[src/rtl/lbp_fetch_ctrl_if.sv]
// Bus between the LBP fetch sequencer, the host gray memory and the LBP datapath stage.
// Handshake: gray_req_o is a one-cycle read strobe with no back-pressure; gray_data_i answers in the following cycle.
interface lbp_fetch_ctrl_if #(
  parameter int ADDR_W = 14
);
  logic              gray_ready_i;
  logic              gray_req_o;
  logic [ADDR_W-1:0] gray_addr_o;
  logic [7:0]        gray_data_i;
  logic [7:0]        graydata_o;
  logic [3:0]        cnt_o;
  logic              white_o;
  logic [ADDR_W-1:0] addr_o;
  logic              lbp_valid_o;
  logic              finish_o;
  logic [1:0]        dbg_state_o;

  modport master (
    input  gray_ready_i, gray_data_i,
    output gray_req_o, gray_addr_o, graydata_o, cnt_o, white_o, addr_o,
           lbp_valid_o, finish_o, dbg_state_o
  );

  modport slave (
    output gray_ready_i, gray_data_i,
    input  gray_req_o, gray_addr_o, graydata_o, cnt_o, white_o, addr_o,
           lbp_valid_o, finish_o, dbg_state_o
  );
endinterface

[src/rtl/lbp_fetch_ctrl.sv]
// Raster-order fetch sequencer for the LBP stage: issues centre + 8 neighbour reads per interior
// pixel, one dummy slot per border pixel, and aligns step/border/address tags with returned data.
module lbp_fetch_ctrl #(
  parameter int IMG_W  = 128,
  parameter int ADDR_W = 14
) (
  input  logic             clk,
  input  logic             rst,
  lbp_fetch_ctrl_if.master bus
);
  localparam int                COL_W = ADDR_W / 2;
  localparam logic [COL_W-1:0]  EDGE  = COL_W'(IMG_W - 1);
  localparam logic [ADDR_W-1:0] ROW   = ADDR_W'(IMG_W);
  localparam logic [ADDR_W-1:0] ONE   = ADDR_W'(1);

  typedef enum logic [1:0] {
    IDLE = 2'd0,
    RUN  = 2'd1,
    DONE = 2'd2
  } state_e;

  state_e state_q, state_d;
  logic [ADDR_W:0]   pix_q, pix_d;
  logic [3:0]        step_q, step_d;

  // Issue stage: what is on the memory bus this cycle, plus the tags travelling with it.
  logic              req_q, req_d;
  logic [ADDR_W-1:0] gaddr_q, gaddr_d;
  logic              iss_vld_q, iss_vld_d;
  logic [3:0]        iss_cnt_q, iss_cnt_d;
  logic              iss_white_q, iss_white_d;
  logic [ADDR_W-1:0] iss_pix_q, iss_pix_d;
  logic              iss_last_q, iss_last_d;
  logic              iss_final_q, iss_final_d;

  // Presentation stage: aligned with gray_data_i returning from memory.
  logic [3:0]        cnt_q, cnt_d;
  logic              white_q, white_d;
  logic [ADDR_W-1:0] addr_q, addr_d;
  logic              pre_last_q, pre_last_d;
  logic              pre_final_q, pre_final_d;
  logic              lbp_valid_q, lbp_valid_d;
  logic              val_final_q, val_final_d;
  logic              finish_q, finish_d;

  logic              issue;
  logic [ADDR_W-1:0] cur_pix;
  logic [COL_W-1:0]  row, col;
  logic              border;
  logic              slot_last;
  logic [ADDR_W-1:0] nb_addr;

  always_comb begin
    cur_pix   = pix_q[ADDR_W-1:0];
    row       = cur_pix[ADDR_W-1:COL_W];
    col       = cur_pix[COL_W-1:0];
    border    = (row == '0) || (row == EDGE) || (col == '0) || (col == EDGE);
    slot_last = border || (step_q == 4'd8);
    // pix_q is always 0 in IDLE, so the first slot can issue on the same edge that leaves IDLE.
    issue     = ((state_q == IDLE) && bus.gray_ready_i) ||
                ((state_q == RUN) && !pix_q[ADDR_W]);

    case (step_q)
      4'd0:    nb_addr = cur_pix;
      4'd1:    nb_addr = cur_pix - ROW - ONE;
      4'd2:    nb_addr = cur_pix - ROW;
      4'd3:    nb_addr = cur_pix - ROW + ONE;
      4'd4:    nb_addr = cur_pix - ONE;
      4'd5:    nb_addr = cur_pix + ONE;
      4'd6:    nb_addr = cur_pix + ROW - ONE;
      4'd7:    nb_addr = cur_pix + ROW;
      default: nb_addr = cur_pix + ROW + ONE;
    endcase
  end

  always_comb begin
    state_d     = state_q;
    pix_d       = pix_q;
    step_d      = step_q;
    req_d       = 1'b0;
    gaddr_d     = gaddr_q;
    iss_vld_d   = 1'b0;
    iss_cnt_d   = 4'd0;
    iss_white_d = 1'b0;
    iss_pix_d   = iss_pix_q;
    iss_last_d  = 1'b0;
    iss_final_d = 1'b0;

    if (issue) begin
      req_d       = !border;
      iss_vld_d   = 1'b1;
      iss_cnt_d   = border ? 4'd0 : step_q;
      iss_white_d = border;
      iss_pix_d   = cur_pix;
      iss_last_d  = slot_last;
      iss_final_d = slot_last && (cur_pix == {ADDR_W{1'b1}});
      if (!border) gaddr_d = nb_addr;
      if (slot_last) begin
        pix_d  = pix_q + (ADDR_W+1)'(1);
        step_d = 4'd0;
      end else begin
        step_d = step_q + 4'd1;
      end
    end

    cnt_d       = iss_cnt_q;
    white_d     = iss_white_q;
    addr_d      = iss_vld_q ? iss_pix_q : addr_q;
    pre_last_d  = iss_last_q;
    pre_final_d = iss_final_q;
    lbp_valid_d = pre_last_q;
    val_final_d = pre_final_q;
    finish_d    = finish_q || (lbp_valid_q && val_final_q);

    case (state_q)
      IDLE:    if (bus.gray_ready_i) state_d = RUN;
      RUN:     if (lbp_valid_q && val_final_q) state_d = DONE;
      default: state_d = DONE;
    endcase
  end

  always_ff @(posedge clk or negedge rst) begin
    if (!rst) begin
      state_q     <= IDLE;
      pix_q       <= '0;
      step_q      <= 4'd0;
      req_q       <= 1'b0;
      gaddr_q     <= '0;
      iss_vld_q   <= 1'b0;
      iss_cnt_q   <= 4'd0;
      iss_white_q <= 1'b0;
      iss_pix_q   <= '0;
      iss_last_q  <= 1'b0;
      iss_final_q <= 1'b0;
      cnt_q       <= 4'd0;
      white_q     <= 1'b0;
      addr_q      <= '0;
      pre_last_q  <= 1'b0;
      pre_final_q <= 1'b0;
      lbp_valid_q <= 1'b0;
      val_final_q <= 1'b0;
      finish_q    <= 1'b0;
    end else begin
      state_q     <= state_d;
      pix_q       <= pix_d;
      step_q      <= step_d;
      req_q       <= req_d;
      gaddr_q     <= gaddr_d;
      iss_vld_q   <= iss_vld_d;
      iss_cnt_q   <= iss_cnt_d;
      iss_white_q <= iss_white_d;
      iss_pix_q   <= iss_pix_d;
      iss_last_q  <= iss_last_d;
      iss_final_q <= iss_final_d;
      cnt_q       <= cnt_d;
      white_q     <= white_d;
      addr_q      <= addr_d;
      pre_last_q  <= pre_last_d;
      pre_final_q <= pre_final_d;
      lbp_valid_q <= lbp_valid_d;
      val_final_q <= val_final_d;
      finish_q    <= finish_d;
    end
  end

  assign bus.gray_req_o  = req_q;
  assign bus.gray_addr_o = gaddr_q;
  assign bus.graydata_o  = bus.gray_data_i;
  assign bus.cnt_o       = cnt_q;
  assign bus.white_o     = white_q;
  assign bus.addr_o      = addr_q;
  assign bus.lbp_valid_o = lbp_valid_q;
  assign bus.finish_o    = finish_q;
  assign bus.dbg_state_o = state_q;

endmodule

[src/flat_wrapper.sv]
// flat-port wrapper written by rule: the top's interface ports become plain ports
module lbp_fetch_ctrl_flat 
#(
  parameter int IMG_W  = 128,
  parameter int ADDR_W = 14
)
  (clk, rst, bus_gray_ready_i, bus_gray_data_i, bus_gray_req_o, bus_gray_addr_o, bus_graydata_o, bus_cnt_o, bus_white_o, bus_addr_o, bus_lbp_valid_o, bus_finish_o, bus_dbg_state_o);
  lbp_fetch_ctrl_if #(.ADDR_W(ADDR_W)) bus_i ();
  input  logic clk;
  input  logic rst;
  input wire logic [$bits(bus_i.gray_ready_i)-1:0] bus_gray_ready_i;
  input wire logic [$bits(bus_i.gray_data_i)-1:0] bus_gray_data_i;
  output wire logic [$bits(bus_i.gray_req_o)-1:0] bus_gray_req_o;
  output wire logic [$bits(bus_i.gray_addr_o)-1:0] bus_gray_addr_o;
  output wire logic [$bits(bus_i.graydata_o)-1:0] bus_graydata_o;
  output wire logic [$bits(bus_i.cnt_o)-1:0] bus_cnt_o;
  output wire logic [$bits(bus_i.white_o)-1:0] bus_white_o;
  output wire logic [$bits(bus_i.addr_o)-1:0] bus_addr_o;
  output wire logic [$bits(bus_i.lbp_valid_o)-1:0] bus_lbp_valid_o;
  output wire logic [$bits(bus_i.finish_o)-1:0] bus_finish_o;
  output wire logic [$bits(bus_i.dbg_state_o)-1:0] bus_dbg_state_o;
  assign bus_i.gray_ready_i = bus_gray_ready_i;
  assign bus_i.gray_data_i = bus_gray_data_i;
  assign bus_gray_req_o = bus_i.gray_req_o;
  assign bus_gray_addr_o = bus_i.gray_addr_o;
  assign bus_graydata_o = bus_i.graydata_o;
  assign bus_cnt_o = bus_i.cnt_o;
  assign bus_white_o = bus_i.white_o;
  assign bus_addr_o = bus_i.addr_o;
  assign bus_lbp_valid_o = bus_i.lbp_valid_o;
  assign bus_finish_o = bus_i.finish_o;
  assign bus_dbg_state_o = bus_i.dbg_state_o;
  lbp_fetch_ctrl #(.IMG_W(IMG_W), .ADDR_W(ADDR_W)) u_core (.clk(clk), .rst(rst), .bus(bus_i));
endmodule
[config.mk]
export PLATFORM = asap7
export DESIGN_NAME = lbp_fetch_ctrl_flat
export DESIGN_NICKNAME = d
export VERILOG_FILES = /design/src/rtl/lbp_fetch_ctrl_if.sv /design/src/rtl/lbp_fetch_ctrl.sv /design/src/flat_wrapper.sv
export SDC_FILE = /design/constraint.sdc
export NUM_CORES = 1
export LEC_CHECK = 0
export BUFFER_PORTS_ARGS = -buffer_cell BUFx4_ASAP7_75t_R
export CAP_MARGIN = 20
export CORE_MARGIN = 0.75
export CORE_UTILIZATION = 60
export CORNER = BC
export DETAILED_ROUTE_END_ITERATION = 8
export GPL_TIMING_DRIVEN = 0
export PLACE_DENSITY = 0.85
export SLEW_MARGIN = 20
export SYNTH_ARGS = -nofsm -noshare
export SYNTH_HDL_FRONTEND = slang
export SYNTH_SLANG_ARGS = --single-unit
[constraint.sdc]
# times in ps, capacitances in fF
create_clock -name clk -period 520 [get_ports clk]
set_clock_uncertainty 10 [all_clocks]
set_input_delay 52 -clock clk [delete_from_list [all_inputs] [get_ports clk]]
set_output_delay 52 -clock clk [all_outputs]
set_load 1 [all_outputs]
* Word level (Yosys, flattened, before mapping)
Cells that the tools add are included.
** Word-level totals
- Register bits after elaboration :: 82
- Output and inout port bits :: 46
** Cells by class
- Add/sub/neg operators :: 10
- Eq/ne operators :: 14
- Multiplexer cells :: 12
- Bitwise operators :: 1
- Reductions and logical operators :: 19
** Operators with widths (count)
- case mux 14 bit (8 select lines) :: 1
- adder 14 x 1 -> 14 bit (second input constant) :: 3
- subtractor 14 x 1 -> 14 bit (second input constant) :: 3
- equality test 4 x 3 -> 1 bit (second input constant) :: 4
- adder 15 x 1 -> 15 bit (second input constant) :: 1
- adder 14 x 8 -> 14 bit (second input constant) :: 1
- equality test 14 bit (second input constant) :: 1
- equality test 7 bit (second input constant) :: 2
- zero test 7 bit :: 2
- subtractor 14 x 8 -> 14 bit (second input constant) :: 1
- two-way mux 4 bit :: 3
- equality test 4 x 2 -> 1 bit (second input constant) :: 2
- logical OR 1 bit :: 6
- AND reduction 2 bit :: 3
- two-way mux 1 bit :: 5
- adder 4 x 1 -> 4 bit (second input constant) :: 1
- equality test 4 x 1 -> 1 bit (second input constant) :: 1
- equality test 4 bit (second input constant) :: 1
- logical AND 1 bit :: 4
- zero test 4 bit :: 1
- two-way mux 2 bit :: 2
- inequality test 2 bit (second input constant) :: 2
- case mux 2 bit (2 select lines) :: 1
- equality test 2 x 1 -> 1 bit (second input constant) :: 1
- 3 further kinds :: 4

* Longest topological paths before layout
Gate-level depths: netlist of run 1.
- Depth after elaboration :: 7
- Mapped depth :: 14
- Mapped depth without buffers :: 12

* Worst setup path after synthesis of run 1
OpenSTA, ideal clock, no wires.
- Path type :: register to register
- From :: reg u_core.step_q[1]
- To :: reg u_core.gaddr_q[12], in the netlist u_core.bus.gray_addr_o[12]
- Setup time :: 15.4 ps
- Arrival :: 348.0 ps
- Slack :: 146.7 ps
- Stages on the path, launching flop included :: 15
- Buffers on the path :: 2
- Clock period less this slack :: 373.3 ps
- Path through :: DFFASRHQNx1 > INVx2 > AND4x1 > INVx1 > BUFx3 > BUFx3 > FAx1 > INVx1 > OR5x1 > AO21x1 > AO32x1 > OA31x2 > OR3x1 > AO21x1 > AOI22x1
** On the way
- Cells in the longest elaborated chain, start to end :: 2
- Elaborated cells between the ends (all ways) :: 9
- Those cells by class :: eq/ne (7); mux (1); reduce/logical (1)
** RTL lines
- from (decl) :: RTL line lbp_fetch_ctrl.sv:24 : logic [3:0] step_q, step_d;
- from (signal assigned) :: RTL line lbp_fetch_ctrl.sv:146 : step_q <= step_d;
- equality test 4 x 3 -> 1 bit (tied with other cells) :: RTL line lbp_fetch_ctrl.sv:63 : case (step_q)
- case mux 14 bit (8 select lines) (*) :: RTL line lbp_fetch_ctrl.sv:63
- to (signal assigned) :: RTL line lbp_fetch_ctrl.sv:148 : gaddr_q <= gaddr_d;
- to (decl) :: RTL line lbp_fetch_ctrl.sv:28 : logic [ADDR_W-1:0] gaddr_q, gaddr_d;
Every way passes the cells marked *; elsewhere a longest branch is shown, timed or not.
A chain may end at the register's enable or synchronous reset.

* Worst setup path after layout of run 1
Ends and elaborated chain as after synthesis.

==> impl_metrics.json, run 1 <==
{
  "die_height_microns": 13.26,
  "fin_ws_ps": 99.93,
  "grt_max_degree": 83,
  "diodes": 0,
  "num_rows": 43,
  "hold_buffers": 0,
  "async_reset_ff_frac": 1.000,
  "synth_compound_area_frac": 0.2119,
  "grtUsageTotal": 0.1226,
  "post_synth.cell_area_avg_sq_um": 0.1348,
  "cellLeakagePower_uw": 0.05601,
  "synth.cell_area_sq_um": 83.05,
  "clock_path_buffers": 2,
  "grt_pass1_vias": 5577,
  "place_ws_ps": 115.9,
  "cts_tree": "built",
  "p_total_uw": 511.6,
  "avgRoutedWirePerCell_microns": 2.021,
  "grt_pass1_wl_microns": 2777,
  "synth_cells": 616,
  "vias": 6216,
  "port_buffers": 48,
  "setup_viol": 0,
  "p_per_area_nw_per_um2": 5327,
  "cts_root_buf": "BUFx4",
  "cts_resized": 0,
  "die_w_microns": 13.26,
  "start_kind": "flop",
  "yosysTopAreaCellShare": 0.3743,
  "drive_gt1_frac": 0.3706,
  "dp_hpwl_microns": 1289,
  "holdWs_ps": -1.032,
  "synth_seq_cells": 82,
  "wirelength_microns": 1712,
  "cts_made_buffers": 9,
  "final_area_sq_um": 96.04,
  "synthTopCellsByCount": "82 x DFFASRHQNx1, 82 x INVx1, 53 x OA21x2, 47 x XNOR2x2, 42 x NAND2x1",
  "rsz0062_at_grt": "false",
  "cts.clk_slew.worst_paths_ps": 20,
  "clk_latency_ps": 50,
  "grt-ovfl-total": 0,
  "ys_warn_count": 1,
  "cts_max_level": 3,
  "violations": "negative hold slack",
  "critPathKind": "flop to flop",
  "cp_max_fo": 10,
  "status": "finished, violations left",
  "cap_violations": 0,
  "synth_cell_type_count": 45,
  "synth_adder_area_share": 0.005618,
  "drv_slew": 0,
  "fmax_mhz": 2381,
  "synth_top_cell_by_area": "DFFASRHQNx1",
  "drc": 0,
  "tns_ps": 0,
  "fin_crit_ps": 420.1,
  "die-area_sq_um": 175.9,
  "tightest_slew_ps": 272.0,
  "finalCritPeriodShare": 0.8078,
  "area_growth_pct": 15.64,
  "yosysSeqAreaShare": 0.3743,
  "synthXorXnorAreaFrac": 0.1087,
  "nNetsFinal": 768,
  "gp_congestion": 0.6693,
  "ant_nets": 0,
  "max-vdd-ir-drop_mv": 2.724,
  "synth_area_leaders": "DFFASRHQNx1 37%, XNOR2x2 9.1%, OA21x2 6.5%, NAND2x1 4.4%, INVx1 4.3%",
  "drt-pass1-iter-count": 4,
  "dpl-instance-area_sq_um": 94.00,
  "io_pins": 57,
  "relSlewSlack": 0.1500,
  "final_hold_viol_count": 5,
  "synth_comb_area_leader": "compound AO/OA/AOI/OAI gates",
  "synth_ff_type": "DFFASRHQNx1",
  "cts_sinks": 82,
  "initial_core_util": 0.6104,
  "synth-simple-area-share": 0.2024,
  "drt-initial-drc-count": 187,
  "crit_arrival_ps": 445,
  "core-area_sq_um": 136.0,
  "end_kind": "flop",
  "hold_class": "primary input to asynchronous set/reset pin",
  "postCtsSetupBuffers": 0,
  "viasPerCell": 7.339,
  "crit_required_ps": 545
}
[metal layers]
metal / track usage / routed length, microns
M2: 0.2826 / 591
M3: 0.2478 / 859
M4: 0.03911 / 214
M5: 0.03225 / 45
M6: 0 / 1
M7: 0 / 0
[layout by cell type (no fill, tap or decap), drive strengths merged, types with 5 or more instances in the layout]
| cell | Yosys | routed |
|---|---|---|
| XNOR2 | 50 | 50 |
| XOR2 | 6 | 6 |
| AO22 | 5 | 5 |
| OR2 | 11 | 11 |
| OR4 | 12 | 12 |
| AND3 | 22 | 22 |
| NAND2 | 42 | 42 |
| OA211 | 11 | 11 |
| OA21 | 53 | 53 |
| NOR2 | 19 | 19 |
| OAI21 | 8 | 8 |
| AND4 | 10 | 10 |
| OR3 | 33 | 33 |
| INV | 87 | 90 |
| BUF | 52 | 112 |
| AO21 | 38 | 38 |
| AND2 | 19 | 19 |
| AO221 | 7 | 7 |
| TIEHI | 1 | 82 |
| DFFASRHQN | 82 | 82 |
| AOI21 | 8 | 8 |
[cell type report]
class / count / area, sq um
Multi-Input combinational cell: 394 / 43.90
Buffer: 52 / 4.141
Tie cell: 82 / 3.587
Clock buffer: 12 / 1.458
Fill cell: 695 / 40.01
Tap cell: 86 / 2.508
Inverter: 87 / 3.878
Sequential cell: 82 / 31.08
Clock inverter: 4 / 0.5832
Timing Repair Buffer: 48 / 4.899
[report_power, final]
part           internal (uW)  total, uW  switching, uW
Clock                   75.2        164           88.9
Combinational           75.1        142           67.0
Sequential               196        205           9.29
[path summary, 6_finish.rpt]
check / cells after the start / slack [ps] / startpoint / to
worst min-delay path: 1 / -1 / rst / u_core.pix_q[1]
min in group clk: 2 / 16 / bus_gray_ready_i / u_core.bus.dbg_state_o[0]
worst max register to register: 14 / 100 / u_core.step_q[1] / u_core.bus.gray_addr_o[12]
max in group asynchronous: 1 / 414 / rst / u_core.bus.gray_addr_o[0]
worst max-delay path: 14 / 100 / u_core.step_q[1] / u_core.bus.gray_addr_o[12]
worst min register to register: 1 / 20 / u_core.cnt_d[0] / u_core.bus.cnt_o[0]
[sequential cells by signal, indices dropped and copies added, names as in the netlist, 2 cells and up]
name,count
u_core.bus.addr_o,14
u_core.bus.cnt_o,4
u_core.bus.dbg_state_o,2
u_core.bus.gray_addr_o,14
u_core.cnt_d,4
u_core.iss_pix_q,14
u_core.pix_q,15
u_core.step_q,4
[worst max-delay path, cell delays in order (launching register included)]
cell,delay (ps)
DFFASRHQNx1,59
INVx2,23
AND4x1,41
INVx1,15
BUFx3,23
BUFx3,24
FAx1,30
INVx1,23
OR5x1,35
AO21x1,20
AO32x1,29
OA31x2,20
OR3x1,20
AO21x1,16
AOI22x1,11
[through the flow]
stage,hold slack [ps],cells,util
5_1_grt,11.65,847,0.7059
4_1_cts,15.12,847,0.7059
6_report,-1.032,847,0.7059
3_5_place_dp,21.23,831,0.6909
2_1_floorplan,20.83,697,-
3_3_place_gp,21.07,831,0.6909
[logic make-up (layout without fill, tap and decap cells)]
group,Yosys count,count (layout)
and+or+nand+nor,180,180
AOI/OAI and AO/OA,155,155
buffers and inverters,139,203
DFF,82,82
xor gates and xnor gates,56,56
adders and majority gates,3,3
other,1,82
Power figures use the tool's default switching activity.
==> run 2, diff against run 1 <==
- clock period: 520 -> 410 ps (I/O delays scaled with it)
==> run 2 against run 1 <==
Against the previous run: the flow still finishes with violations (negative hold slack); via count fell by 0.42%; utilization up 0.075 points; sequential cell count unchanged; combinational power rose by 27%; critical endpoint unchanged; largest cell class unchanged.
==> impl_metrics.json, run 2 (synthesized netlist as in run 1, its figures left out) <==
{
  "cellLeakagePower_uw": 0.05614,
  "grt_pass1_vias": 5577,
  "hold_buffers": 0,
  "hold_class": "primary input to asynchronous set/reset pin",
  "num_rows": 43,
  "drt-initial-drc-count": 172,
  "crit_required_ps": 435,
  "end_kind": "flop",
  "cts.clk_slew.worst_paths_ps": 20,
  "clockPowerShare": 0.320,
  "max_stage_delay_ps": 51,
  "path_cells": "INVx2 -> AND4x2 -> INVx1 -> BUFx3 -> BUFx3 -> FAx1 -> INVx1 -> OR5x1 -> AO21x1 -> AO32x1 -> OA31x2 -> OR3x1 -> AO21x1 -> AOI22x1",
  "ff2ff_path_depth": 14,
  "drt-pass1-iter-count": 4,
  "cts_tree": "built",
  "clk_latency_ps": 50,
  "dp_hpwl_microns": 1289,
  "critPathKind": "flop to flop",
  "diodes": 0,
  "area_growth_pct": 15.76,
  "grtUsageTotal": 0.1226,
  "nNetsFinal": 769,
  "cp_max_fo": 10,
  "io_pins": 57,
  "clock_path_buffers": 2,
  "cts_sinks": 82,
  "power_frac_seq": 0.401,
  "status": "finished, violations left",
  "top_register": "u_core.pix_q",
  "drc": 0,
  "final_area_sq_um": 96.14,
  "violations": "negative hold slack",
  "max-vdd-ir-drop_mv": 3.452,
  "crit_arrival_ps": 426,
  "stdcell_count": 848,
  "die-area_sq_um": 175.9,
  "viasPerCell": 7.300,
  "avgRoutedWirePerCell_microns": 2.018,
  "dpl-instance-area_sq_um": 94.00,
  "crit_slowest_cell": "DFFASRHQNx1",
  "gp_congestion": 0.6693,
  "core-area_sq_um": 136.0,
  "cap_violations": 0,
  "switchingPower_uw": 209.4,
  "layout_common_cells": "82 x INVx1, 82 x DFFASRHQNx1, 82 x TIEHIx1",
  "tns_ps": 0,
  "finalCritPeriodShare": 0.9797,
  "largest_register_ff_count": 15,
  "p_sw_frac": 0.3225,
  "intPower_uw": 439.9,
  "setup_viol": 0,
  "grt_pass1_wl_microns": 2777,
  "drv_slew": 0,
  "die_w_microns": 13.26,
  "holdWs_ps": -11.70,
  "p_comb_frac": 0.279,
  "initial_core_util": 0.6104,
  "grt-ovfl-total": 0,
  "cts_max_level": 3,
  "start_kind": "flop",
  "die_height_microns": 13.26,
  "wirelength_microns": 1711,
  "final_hold_viol_count": 10,
  "rsz0062_at_grt": "false",
  "tightest_slew_ps": 267.4,
  "drive_gt1_frac": 0.3727,
  "relSlewSlack": 0.1643,
  "fin_crit_ps": 401.7,
  "dp_cells": 831,
  "cts_made_buffers": 9,
  "p_per_area_nw_per_um2": 6753,
  "fmax_mhz": 2490,
  "port_buffers": 48,
  "cts_root_buf": "BUFx4",
  "ant_nets": 0,
  "grt_max_degree": 83,
  "vias": 6190
}
[run 2: stage by stage]
| stage | total power, uW | util | setup WS [ps] | hold WS, ps |
|---|---|---|---|---|
| 2_1_floorplan | 398.0 | - | 36.65 | 14.10 |
| 3_3_place_gp | 442.9 | 0.6909 | 8.434 | 21.07 |
| 3_5_place_dp | 445.4 | 0.6909 | 5.919 | 21.23 |
| 4_1_cts | 650.6 | 0.7066 | 8.862 | 4.116 |
| 5_1_grt | 670.6 | 0.7067 | 0.4579 | 0.6517 |
| 6_report | 649.3 | 0.7067 | 8.339 | -11.70 |
[run 2: cell type report]
| class | count | area, sq um |
|---|---|---|
| Sequential cell | 82 | 31.08 |
| Inverter | 87 | 3.878 |
| Clock buffer | 12 | 1.458 |
| Buffer | 52 | 4.141 |
| Tie cell | 82 | 3.587 |
| Clock inverter | 4 | 0.5832 |
| Fill cell | 693 | 39.91 |
| Timing Repair Buffer | 49 | 4.986 |
| Multi-Input combinational cell | 394 | 43.92 |
| Tap cell | 86 | 2.508 |
[run 2: worst paths after layout]
kind	start	to	slack (ps)
max in group asynchronous	rst	u_core.bus.gray_addr_o[5]	316
worst max register to register	u_core.step_q[2]	u_core.bus.gray_addr_o[12]	8
worst min-delay path	rst	u_core.pix_q[5]	-12
worst min register to register	u_core.cnt_d[0]	u_core.bus.cnt_o[0]	20
worst max-delay path	u_core.step_q[2]	u_core.bus.gray_addr_o[12]	8
min in group clk	bus_gray_ready_i	u_core.bus.dbg_state_o[0]	5
[run 2: worst max-delay path, delay by kind of cell, from the launching register on]
family	cells	cell delay (ps)
buf+inv	5	102
compound gates	5	96
simple gates	3	93
flops	1	51
fa+ha+maj	1	31
[run 2: routing by layer]
layer | vias up | global-route usage | wire, microns
M7 | - | 0 | 0
M6 | 0 | 0 | 0
M5 | 0 | 0.03225 | 45
M4 | 70 | 0.03911 | 236
M3 | 525 | 0.2478 | 859
M2 | 3339 | 0.2826 | 570
M1 | 2256 | - | -
[run 2: what timing repair did]
item                                    CTS  global route
gates cloned                              0             0
endpoints found under the setup margin    1             1
gates resized for setup                   0             1
setup buffers                             1             0
[run 2: power by group through the flow]
stage / Combinational (uW) / Sequential, uW / Clock, uW
final: 181 / 260 / 208
after global routing: 188 / 261 / 222
after CTS: 180 / 260 / 211
after detailed placement: 178 / 267 / 0
after global placement: 176 / 267 / 0
after floorplan: 133 / 265 / 0
==> run 3, diff against run 2 <==
- GPL_TIMING_DRIVEN: 0 -> unset
- RECOVER_POWER: unset -> 25
==> run 3 against run 2 <==
Against the previous run: the flow now finishes without violations; count of clock-buffer cells in the layout did not move; power fell by 3.1%; hold slack improved by 18 ps; register-to-register slack improved by 59 ps; die area did not move; sequential power barely moved; final area fell by 4.7%; largest power group unchanged.
==> impl_metrics.json, run 3 (synthesized netlist as in run 1, its figures left out) <==
{
  "status": "finished clean",
  "cp_max_fo": 14,
  "drt-initial-drc-count": 204,
  "top_register": "u_core.pix_q",
  "gp_congestion": 0.6409,
  "critPathKind": "flop to flop",
  "core-area_sq_um": 136.0,
  "die_w_microns": 13.26,
  "cts_resized": 0,
  "final_area_sq_um": 91.65,
  "tightest_slew_ps": 287.7,
  "initial_core_util": 0.6104,
  "start_kind": "flop",
  "die-area_sq_um": 175.9,
  "stdcell_count": 797,
  "routed-wl-m3_microns": 828,
  "crit_required_ps": 436,
  "grt_max_degree": 83,
  "max_stage_delay_ps": 74,
  "viasPerCell": 7.437,
  "wl_m4_microns": 233,
  "drive_gt1_frac": 0.3263,
  "finalCoreUtilization": 0.6737,
  "drt-pass1-iter-count": 4,
  "cellLeakagePower_uw": 0.05156,
  "grtUsageTotal": 0.1197,
  "relSlewSlack": 0.1010,
  "final_hold_viol_count": 0,
  "num-fill-cells": 715,
  "drc": 0,
  "end_kind": "flop",
  "wirelength_microns": 1673,
  "min_path_cells": 2,
  "path_delay_family": "simple AND/OR/NAND/NOR gates",
  "clock_path_buffers": 2,
  "cts_root_buf": "BUFx4",
  "setup_viol": 0,
  "nNetsFinal": 719,
  "grt_pass1_wl_microns": 2710,
  "reg2reg_slack_ps": 68,
  "rr_endpoint": "u_core.pix_q[11]",
  "tns_ps": 0,
  "num_rows": 43,
  "cts_max_level": 3,
  "wirelength_m2_microns": 542,
  "largest_register_ff_count": 15,
  "cts_made_buffers": 9,
  "cap_violations": 0,
  "crit_buf_inv": 0,
  "dp_hpwl_microns": 1211,
  "cts_sinks": 82,
  "dp_cells": 782,
  "min-delay-start": "bus_gray_ready_i",
  "clk_latency_ps": 50,
  "path_cells": "OR4x1 -> OR3x1 -> OAI21x1 -> NOR3x2 -> AO21x1 -> OR2x6 -> NAND2x1 -> OA21x2",
  "max-vdd-ir-drop_mv": 3.214,
  "fin_ws_ps": 67.67,
  "rsz0062_at_grt": "false",
  "layout_common_cells": "82 x INVx1, 82 x DFFASRHQNx1, 82 x TIEHIx1",
  "crit_start": "u_core.pix_q[2]",
  "finalCritPeriodShare": 0.8350,
  "hold_end": "u_core.bus.dbg_state_o[0]",
  "crit_slowest_cell": "DFFASRHQNx1",
  "ant_nets": 0,
  "grt_pass1_vias": 5428,
  "crit_arrival_ps": 369,
  "place_ws_ps": 74.68,
  "vias": 5927,
  "ff2ff_path_depth": 8,
  "hold_buffers": 0,
  "grt-ovfl-total": 0,
  "fin_crit_ps": 342.3,
  "worstReg2RegStart": "u_core.pix_q[2]",
  "p_per_area_nw_per_um2": 6867,
  "postCtsSetupBuffers": 0,
  "area_growth_pct": 10.36,
  "port_buffers": 40,
  "avgRoutedWirePerCell_microns": 2.099,
  "die_height_microns": 13.26,
  "drv_slew": 0,
  "fmax_mhz": 2921,
  "cts_tree": "built",
  "cts.clk_slew.worst_paths_ps": 19,
  "dpl-instance-area_sq_um": 90.00,
  "io_pins": 57,
  "hold_class": "primary input to flop",
  "diodes": 0
}
==> run 3: metrics by stage <==
stage                     total power, uW  hold slack [ps]
after floorplan                     398.0            14.10
after global placement              436.2            20.87
after detailed placement            438.8            21.26
after CTS                           630.0            5.259
after global routing                647.9            2.943
final                               629.4            6.436
==> run 3: worst register-to-register path: stages, from the launching register on <==
cell	delay, ps
DFFASRHQNx1	74
OR4x1	54
OR3x1	47
OAI21x1	20
NOR3x2	23
AO21x1	43
OR2x6	30
NAND2x1	9
OA21x2	18
==> run 3: worst max-delay path by stage <==
stage / to / slack (ps) / cells past startpoint
2_1_floorplan: u_core.bus.gray_addr_o[12] / 37 / 14
3_3_place_gp: u_core.pix_q[11] / 84 / 8
3_5_place_dp: u_core.pix_q[11] / 75 / 8
4_1_cts: u_core.pix_q[11] / 70 / 8
5_1_grt: u_core.pix_q[11] / 59 / 8
6_report: u_core.pix_q[11] / 68 / 8
==> run 3: report_power, final <==
part,leakage [uW],switching (uW),internal (uW)
Combinational,0.0408,83.3,89.6
Sequential,0.00942,11.4,249
Clock,0.00132,108,88.0
==> run 3: layout make-up <==
cell class,count,area [sq um],share of cell area
Multi-Input combinational cell,394,43.90,0.4790
Clock buffer,12,1.400,0.01527
Inverter,87,3.878,0.04232
Clock inverter,3,0.2770,0.003023
Tap cell,86,2.508,0.02736
Sequential cell,82,31.08,0.3392
Tie cell,82,3.587,0.03913
Timing Repair Buffer,51,5.016,0.05472
==> run 3: layer usage <==
metal | track usage | share of wire
M2 | 0.2790 | 0.32
M3 | 0.2387 | 0.49
M4 | 0.03210 | 0.14
M5 | 0.03889 | 0.041
M6 | 0 | 0
M7 | 0 | 0
